===== src/rtl/pc_fetch_ctrl.sv =====
// Instruction fetch controller: issues one word-aligned fetch at a time, holds the
// returned instruction for decode, and handles branch/jump redirects. A redirect to a
// misaligned target parks the block in a sticky error state until reset.
module pc_fetch_ctrl #(
   parameter logic [31:0] RESET_VECTOR = 32'h0000_0000
) (
   input  logic        clk,
   input  logic        rst,
   output logic        imem_req,
   output logic [31:0] imem_addr,
   input  logic        imem_ack,
   input  logic [31:0] imem_rdata,
   output logic        inst_valid,
   output logic [31:0] inst,
   output logic [31:0] inst_pc,
   input  logic        inst_ready,
   input  logic        redirect_valid,
   input  logic [31:0] redirect_pc,
   output logic        misalign_err
);

   typedef enum logic [1:0] {StIdle, StReq, StHold, StErr} state_e;

   state_e      state_q, state_d;
   logic [31:0] pc_q, pc_d;
   logic [31:0] inst_q, inst_d;
   logic [31:0] inst_pc_q, inst_pc_d;
   logic        redir_pend_q, redir_pend_d;
   logic [31:0] redir_tgt_q, redir_tgt_d;
   logic        misalign_q, misalign_d;
   // Misaligned redirect seen mid-request: keep requesting until the ack, then go to ERR.
   logic        err_pend_q, err_pend_d;

   logic        redir_bad;

   assign redir_bad = redirect_valid && (redirect_pc[1:0] != 2'b00);

   // Next-state logic: fetch sequencing, redirect handling and error capture.
   always_comb begin
      state_d      = state_q;
      pc_d         = pc_q;
      inst_d       = inst_q;
      inst_pc_d    = inst_pc_q;
      redir_pend_d = redir_pend_q;
      redir_tgt_d  = redir_tgt_q;
      misalign_d   = misalign_q;
      err_pend_d   = err_pend_q;

      unique case (state_q)
         StIdle: begin
            if (redir_bad) begin
               misalign_d = 1'b1;
               state_d    = StErr;
            end else begin
               // An early redirect replaces the reset vector as the first fetch.
               if (redirect_valid) begin
                  pc_d = redirect_pc;
               end
               state_d = StReq;
            end
         end

         StReq: begin
            if (err_pend_q) begin
               // Redirects are ignored; the outstanding ack is consumed and dropped.
               if (imem_ack) begin
                  err_pend_d = 1'b0;
                  state_d    = StErr;
               end
            end else if (redir_bad) begin
               misalign_d   = 1'b1;
               redir_pend_d = 1'b0;
               if (imem_ack) begin
                  state_d = StErr;
               end else begin
                  err_pend_d = 1'b1;
               end
            end else if (redirect_valid) begin
               if (imem_ack) begin
                  // Data for the old path is dropped; refetch from the target.
                  pc_d         = redirect_pc;
                  redir_pend_d = 1'b0;
               end else begin
                  // Address must stay stable until ack, so only latch the target.
                  redir_pend_d = 1'b1;
                  redir_tgt_d  = redirect_pc;
               end
            end else if (imem_ack) begin
               if (redir_pend_q) begin
                  pc_d         = redir_tgt_q;
                  redir_pend_d = 1'b0;
               end else begin
                  inst_d    = imem_rdata;
                  inst_pc_d = pc_q;
                  pc_d      = pc_q + 32'd4;
                  state_d   = StHold;
               end
            end
         end

         StHold: begin
            if (redir_bad) begin
               misalign_d = 1'b1;
               state_d    = StErr;
            end else if (redirect_valid) begin
               pc_d    = redirect_pc;
               state_d = StReq;
            end else if (inst_ready) begin
               state_d = StReq;
            end
         end

         StErr: begin
            state_d = StErr;
         end

         default: begin
            state_d = StIdle;
         end
      endcase
   end

   // State registers with synchronous reset.
   always_ff @(posedge clk) begin
      if (rst) begin
         state_q      <= StIdle;
         pc_q         <= RESET_VECTOR;
         inst_q       <= 32'h0;
         inst_pc_q    <= 32'h0;
         redir_pend_q <= 1'b0;
         redir_tgt_q  <= 32'h0;
         misalign_q   <= 1'b0;
         err_pend_q   <= 1'b0;
      end else begin
         state_q      <= state_d;
         pc_q         <= pc_d;
         inst_q       <= inst_d;
         inst_pc_q    <= inst_pc_d;
         redir_pend_q <= redir_pend_d;
         redir_tgt_q  <= redir_tgt_d;
         misalign_q   <= misalign_d;
         err_pend_q   <= err_pend_d;
      end
   end

   assign imem_req     = (state_q == StReq);
   assign imem_addr    = pc_q;
   assign inst_valid   = (state_q == StHold);
   assign inst         = inst_q;
   assign inst_pc      = inst_pc_q;
   assign misalign_err = misalign_q;

   // Protocol properties: stable request address, stable held instruction, sticky error.
   a_addr_stable: assert property (@(posedge clk)
      (!rst && state_q == StReq && !imem_ack) |=> (rst || pc_q == $past(pc_q)));

   a_hold_stable: assert property (@(posedge clk)
      (!rst && state_q == StHold && !inst_ready && !redirect_valid) |=>
         (rst || (state_q == StHold && inst_q == $past(inst_q) &&
                  inst_pc_q == $past(inst_pc_q))));

   a_err_sticky: assert property (@(posedge clk)
      (!rst && misalign_q) |=> (rst || misalign_q));

endmodule

===== config.mk =====
export PLATFORM = ihp-sg13g2
export DESIGN_NAME = pc_fetch_ctrl
export DESIGN_NICKNAME = d
export VERILOG_FILES = /design/src/rtl/pc_fetch_ctrl.sv
export SDC_FILE = /design/constraint.sdc
export NUM_CORES = 1
export LEC_CHECK = 0
export CAP_MARGIN = 25
export CORE_ASPECT_RATIO = 1.5
export CORE_UTILIZATION = 25
export DETAILED_ROUTE_END_ITERATION = 10
export DONT_BUFFER_PORTS = 1
export GPL_ROUTABILITY_DRIVEN = 0
export MAX_ROUTING_LAYER = Metal4
export PLACE_DENSITY = 0.48
export SLEW_MARGIN = 25
export SYNTH_ARGS = -nofsm -noshare
export SYNTH_HDL_FRONTEND = slang
export SYNTH_SLANG_ARGS = --single-unit

===== constraint.sdc =====
create_clock -name clk -period 1.29 [get_ports clk]
set_input_delay 0 -clock clk [delete_from_list [all_inputs] [get_ports clk]]
set_output_delay 0 -clock clk [all_outputs]
set_load 0.005 [all_outputs]

==> key figures, run 1 <==
STA
  – Worst-Margin Slew: between 300 and 400 ps
  – Fin. Hold Viols: 0
  – Worst clock skew: 24.3 ps
  – Tcrit/Tclk final: 1.09
  – Max-fanout violation count: 4
  – Slew HR: 0.846
  – Minimum clock period: about 1400 ps
  – Worst Slack Setup Final: -114 ps
  – RSZ-0062 raised after global routing: true
  – Number of setup violations in the final report: 35
  – Max Clk Rate: between 700 and 800 MHz
  – Max-slew violation count: 0

Critical path
  – Data arrival, critical path: approximately 1700 ps
  – CP endpoint kind: flop
  – Critical R2R Launch: imem_addr[2]
  – CP Max Fanout: 4
  – Reg2reg path depth: 8
  – Worst setup SP type: flop
  – Worst path required time: 1530 ps
  – CP Class: flop to flop
  – R2R setup slack: -110 ps
  – RR Endpoint: imem_addr[13]

Synthesis
  – Post-synth top area share: 0.508
  – Synth Register Bits: approximately 130
  – Synth area leaders: dfrbpq_1 (51%), nand2_1 (12%), a21oi_1 (9.3%)
  – Mapped Cells: around 840
  – Synth area leader: dfrbpq_1
  – Mapped Area: 0.0128 mm^2
  – Top post-synthesis cells by count: nand2_1 (209), dfrbpq_1 (133), a21oi_1 (131), buf_1 (47), o21ai_1 (45)
  – Register area share after synthesis: 0.508
  – Yosys warns: 1
  – Count leader, synth: nand2_1
  – Syn_area_per_cell: ~15 um^2
  – Post-synth top flop: dfrbpq_1
  – Number of distinct library cells after synthesis: 33

Die
  – Die area: between 0.06 and 0.07 mm^2
  – Die height: about 310 um
  – Die width: 220 um
  – Initial Util: 0.252
  – Tap cells: 0
  – Row Count: 73
  – IO Pins: ~170
  – Core Box Area: between 0.05 and 0.06 mm^2

Hold path
  – WHS Path Cells: 5
  – Worst hold endpoint: imem_addr[6]
  – Hold_sp: redirect_valid
  – Worst hold-check path type: primary input to flop

Routing
  – First DRT Iteration DRCs: 330
  – Metal3 WL: 15.8 mm
  – Final wirelength: 36.2 mm
  – Drt wl/cell: roughly 30 um
  – Post-route ant nets: 0
  – Wl on Metal2: between 15 and 20 mm
  – Drt drc: 0
  – Top sig layer: Metal4
  – Via count: 6912
  – Via density: between 5 and 6
  – DR pass1 iterations: 4
  – DR WL Metal4: ~970 um

Power
  – PwrDens: between 600 and 700 mW/mm^2
  – Total power draw: between 0.01 and 0.015 W
  – Worst VDD drop: roughly 17000 uV
  – Static Leakage: about 2200 nW

CTS
  – Clock Latency Late Sink: between 300 and 400 ps
  – Clk sinks: approximately 130
  – Cts bufs inserted: just under 50
  – CTS clk-pin slew, worst paths: 30 ps
  – CTS tree: done
  – Maximum clock path buffer count: 3
  – H-Tree Depth: 5
  – CTS root buf: buf_8

GRT
  – Largest net degree at the start of global routing: 125
  – GRT Residual Overflow: 0
  – Vias in the first global route: slightly above 7000
  – First-pass GRT wire length: 52.5 mm
  – Gr usage total: 0.0951
  – Initial antenna violation count: 0

Final layout
  – Layout cell share with drive strength beyond 1: 0.122
  – Nets: between 1000 and 1500
  – Antenna diodes: 0
  – Fillcell total: ~3300
  – Area Growth Syn to Fin: 40.0%

Run status
  – Failing checks: max-fanout violations, negative setup slack
  – Status: finished with violations

Place
  – HPWL Detailed: around 27 mm
  – Worst slack at placement: -202 ps
  – # port buffers: 0

Run
  – Max-cap violation count: 0
[final cells by class]
class,instances,area [um^2],share of cell area
flip-flops and latches,133,6520,0.363
multi-input cells,602,5550,0.309
repair buffers,260,3270,0.182
clock buffers,49,1500,0.0838
tie cells,133,965,0.0538
inverters,22,120,0.00667
clock inverters,5,27.2,0.00152
[cells by family (layout without fill, tap and decap cells)]
group                     after synthesis  count (layout)  share of synthesized area
and+or+nand+nor                       375             375                      0.246
AOI/OAI and AO/OA                     215             215                      0.166
DFF                                   133             133                      0.508
buffers and inverters                 100             336                     0.0651
xor gates and xnor gates                8               8                    0.00905
muxes                                   4               4                    0.00566
other                                   1             133                   0.000566
[stage by stage]
stage           util  TNS [ps]  cells  instance area [um^2]  hold slack [ps]
2_1_floorplan      -     -7.01    968                 13800              106
3_3_place_gp   0.286     -2110   1045                 14500              108
3_5_place_dp   0.286     -1660   1045                 14500              111
4_1_cts        0.343     -1610   1184                 17500             -233
5_1_grt        0.353     -6660   1204                 18000             24.6
6_report       0.353     -2140   1204                 18000             35.5
[per-layer routing]
layer | global-route usage | vias to the layer above
Metal2 | 0.173 | 3195
Metal5 | - | -
Metal4 | 0.000756 | 0
Metal1 | - | 3582
Metal3 | 0.108 | 135
[layout by cell type, fill, tap and decap left out, drive strengths merged]
master,n
nor4,10
nand3,24
nand2b,7
a21oi,131
inv,27
dlygate4sd2,1
a221oi,26
buf,225
nand4,16
nor3,14
or4,2
nor2b,15
a21o,9
dlygate4sd3,83
nand3b,5
and3,11
xnor2,5
mux2,4
or3,1
and2,18
dfrbpq,133
nand2,209
o21ai,45
a22oi,4
or2,5
xor2,3
and4,5
tiehi,133
nor2,33
[power breakdown]
part	total, W	internal [W]	switching (W)
Clock	0.00526	0.00369	0.00157
Sequential	0.00583	0.00577	0.0000657
Combinational	0.000943	0.000424	0.000519
[critical path, cell delays in order, from the launching register on]
cell,delay (ps)
dfrbpq_1,180
nand4_1,250
buf_4,160
buf_8,80
nor4_2,140
buf_2,130
xnor2_1,100
a21o_1,140
a21oi_2,70
[how the worst max path moves through the flow]
stage,startpoint,to,slack [ps],cells after the start
after floorplan,imem_addr[10],imem_addr[31],-7,6
after global routing,imem_addr[5],imem_addr[15],-330,8
after detailed placement,imem_addr[5],imem_addr[13],-200,8
after global placement,imem_addr[4],imem_addr[13],-250,8
after CTS,imem_addr[4],imem_addr[13],-130,8
final,imem_addr[2],imem_addr[13],-110,8
[flip-flops by register name, indices dropped and copies added, names as in the netlist]
signal and cells:
inst 32, misalign_err 1, err_pend_q 1, redir_tgt_q 32, inst_pc 32, redir_pend_q 1, imem_addr 32, state_q 2
[repair_timing]
item	CTS	global route
pin swaps	23	30
gates cloned	0	0
endpoints found under the hold margin	133	110
setup endpoints to repair	24	80
hold buffers	79	8
setup buffers	6	15
gates resized for setup	6	43
(Power assumes the default switching activity.)
==> inputs of run 2 (changes only) <==
--- a/config.mk
+++ b/config.mk
@@ -5,6 +5,7 @@
 export SDC_FILE = /design/constraint.sdc
 export NUM_CORES = 1
 export LEC_CHECK = 0
+export ABC_AREA = 0
 export CAP_MARGIN = 25
 export CORE_ASPECT_RATIO = 1.5
 export CORE_UTILIZATION = 25
@@ -12,7 +13,6 @@
 export DONT_BUFFER_PORTS = 1
 export GPL_ROUTABILITY_DRIVEN = 0
 export MAX_ROUTING_LAYER = Metal4
-export PLACE_DENSITY = 0.48
 export SLEW_MARGIN = 25
 export SYNTH_ARGS = -nofsm -noshare
 export SYNTH_HDL_FRONTEND = slang
==> key figures, run 2 (synthesized netlist as in run 1, its figures left out) <==
CTS
  – CTS root buf: buf_8
  – Clk sinks: 133 (unchanged)
  – Maximum clock path buffer count: 3 (unchanged)
  – CTS clk-pin slew, worst paths: 30 ps (about the same)
  – Cts bufs inserted: 49 (unchanged)
  – H-Tree Depth: 5 (unchanged)
  – Clock Latency Late Sink: 380 ps (about the same)
  – CTS tree: done

Power
  – P_int: 0.00985 W (-0.32%)
  – Worst VDD drop: 10800 uV (-35%)
  – Clock Power Share: 0.439 (+0.002)
  – Total power draw: 0.0120 W (-0.27%)
  – Sequential Power Share: 0.487 (+0.002)
  – Psw: 0.00215 W (about the same)
  – Static Leakage: 2180 nW (+0.88%)
  – Sw Ratio: 0.179 (+0.000431)
  – Gate power share: 0.074 (-0.004)
  – PwrDens: 680 mW/mm^2 (+1.5%)

Critical path
  – R2R setup slack: -10 ps (+100 ps)
  – RR Endpoint: imem_addr[30]
  – CP delay by family, top: simple AND/OR/NAND/NOR gates
  – Worst setup SP type: flop
  – Data arrival, critical path: 1550 ps (-100 ps)
  – Worst path cell trace: nand4_1 -> nor4_2 -> buf_2 -> nand4_1 -> mux2_1 -> nand3b_1
  – Crit path buf inv count: 1 (-2)
  – CP Class: flop to flop
  – CP peak stage delay: 260 ps (about the same)
  – Critical R2R Launch: imem_addr[15]
  – Worst path required time: 1540 ps (about the same)
  – Reg2reg path depth: 6 (-2)
  – CP endpoint kind: flop
  – Slowest cell on crit path: nor4_2
  – CP Max Fanout: 3 (-1)
  – Most common cell type on the critical path: nand4_1

Die
  – Core Box Area: 0.0509 mm^2 (unchanged)
  – Die height: 312 um (unchanged)
  – Tap cells: 0 (unchanged)
  – Die width: 220 um (unchanged)
  – Die area: 0.0687 mm^2 (unchanged)
  – IO Pins: 168 (unchanged)
  – Initial Util: 0.252 (unchanged)
  – Row Count: 73 (unchanged)

Routing
  – Via count: 7184 (+3.9%)
  – Post-route ant nets: 0 (unchanged)
  – Final wirelength: 34.9 mm (-3.5%)
  – Via density: 6.04 (+5.2%)
  – DR pass1 iterations: 5 (+1)
  – Drt drc: 0 (unchanged)
  – Drt wl/cell: 29.3 um (-2.4%)
  – Wl on Metal2: 19.2 mm (-1.5%)
  – DR WL Metal4: 1.90 mm (+96%)
  – Metal3 WL: 13.8 mm (-12%)
  – First DRT Iteration DRCs: 621 (+88%)

GRT
  – Initial antenna violation count: 0 (unchanged)
  – GRT Residual Overflow: 0 (unchanged)
  – Largest net degree at the start of global routing: 125 (unchanged)
  – Vias in the first global route: 6828 (-3.7%)
  – First-pass GRT wire length: 51.1 mm (-2.7%)
  – Gr usage total: 0.0914 (-0.00369)

Final layout
  – Area Growth Syn to Fin: 37.6%
  – Commonest non-fill, non-tap cell in the layout: nand2_1
  – Most frequent cells in the layout: nand2_1 (208), tiehi (133), a21oi_1 (130), dfrbpq_1 (124), buf_1 (97)
  – Fillcell total: 3300 (-0.36%)
  – Multi-input gate area: 0.00553 mm^2 (-0.23%)
  – Non-filler cells, final: 1190 (-1.2%)
  – Design area: 0.0176 mm^2 (-1.7%)
  – Layout cell share with drive strength beyond 1: 0.118 (-0.00445)
  – Register Area: 0.00653 mm^2 (+0.22%)
  – Antenna diodes: 0 (unchanged)
  – Nets: 1256 (-1.1%)

Place
  – Area after DPL: 0.0144 mm^2 (-0.97%)
  – # port buffers: 0 (unchanged)
  – Worst slack at placement: -63.3 ps (+139 ps)
  – HPWL Detailed: 25.7 mm (-4.1%)
  – Dpl cells: 1038 (-0.67%)

STA
  – RSZ-0062 raised after global routing: true
  – Max-fanout violation count: 3 (-1)
  – Slew HR: 0.705 (-0.141)
  – Max Clk Rate: 768 MHz (+7.9%)
  – Minimum clock period: 1300 ps (-102 ps)
  – Worst Slack Setup Final: -11.6 ps (+102 ps)
  – Fin. Hold Viols: 0 (unchanged)
  – Tcrit/Tclk final: 1.01 (-0.0792)
  – Number of setup violations in the final report: 1 (-97%)
  – Worst-Margin Slew: 741 ps (+354 ps)
  – Worst clock skew: 11.1 ps (-13.2 ps)
  – Max-slew violation count: 0 (unchanged)

Run status
  – Failing checks: max-fanout violations, negative setup slack
  – Status: finished with violations

Hold path
  – WHS Path Cells: 5 (unchanged)
  – Hold_sp: imem_ack
  – Worst hold-check path type: primary input to flop
  – Worst hold endpoint: redir_tgt_q[11]

Run
  – Max-cap violation count: 0 (unchanged)
[run 2: power groups by stage]
stage	Clock, W	Combinational (W)	Sequential, W
final	0.00527	0.000886	0.00585
after global routing	0.00557	0.000975	0.00586
after global placement	0	0.000609	0.00588
after floorplan	0	0.000432	0.00587
after detailed placement	0	0.000615	0.00589
after CTS	0.00533	0.000789	0.00584
[run 2: cell type report]
cell class | count | area share
Sequential cell | 133 | 0.370
Multi-Input combinational cell | 602 | 0.314
Timing Repair Buffer | 246 | 0.168
Clock buffer | 49 | 0.0852
Tie cell | 133 | 0.0547
Inverter | 22 | 0.00689
Clock inverter | 5 | 0.00154
[run 2: layer usage]
layer   part of all wire  GRT usage  vias up
Metal1                 -          -     3546
Metal2              0.55      0.180     3348
Metal3              0.40     0.0924      290
Metal4             0.054    0.00139        0
Metal5                 0          -        -
[run 2: worst max-delay path by stage]
stage,cells after the start,slack [ps],to,startpoint
final,6,-10,imem_addr[30],imem_addr[15]
after global routing,7,-80,imem_addr[30],imem_addr[5]
after CTS,7,2,imem_addr[30],imem_addr[3]
after detailed placement,8,-60,inst[0],state_q[1]
after global placement,8,-20,inst[27],state_q[1]
after floorplan,6,-7,imem_addr[31],imem_addr[10]
[run 2: metrics by stage]
| step | TNS, ps | hold WS, ps | util |
|---|---|---|---|
| 3_3_place_gp | -69.8 | 96.0 | 0.283 |
| 3_5_place_dp | -1430 | 98.3 | 0.283 |
| 4_1_cts | 0 | -314 | 0.340 |
| 6_report | -11.6 | 17.0 | 0.347 |
| 2_1_floorplan | -7.01 | 106 | - |
| 5_1_grt | -594 | 8.71 | 0.347 |
[run 2: timing repair]
| action | CTS | global route |
|---|---|---|
| endpoints found under the setup margin | 57 | 81 |
| pin swaps | 5 | 18 |
| hold endpoints to repair | 133 | 104 |
| hold buffers | 79 | 6 |
| resized for setup | 4 | 36 |
| setup buffers | 3 | 10 |
[run 2: worst min-delay path, stage by stage]
cell and delay (ps):
nor2_1 30, and4_1 110, buf_2 120, nand2_1 50, a21oi_1 50
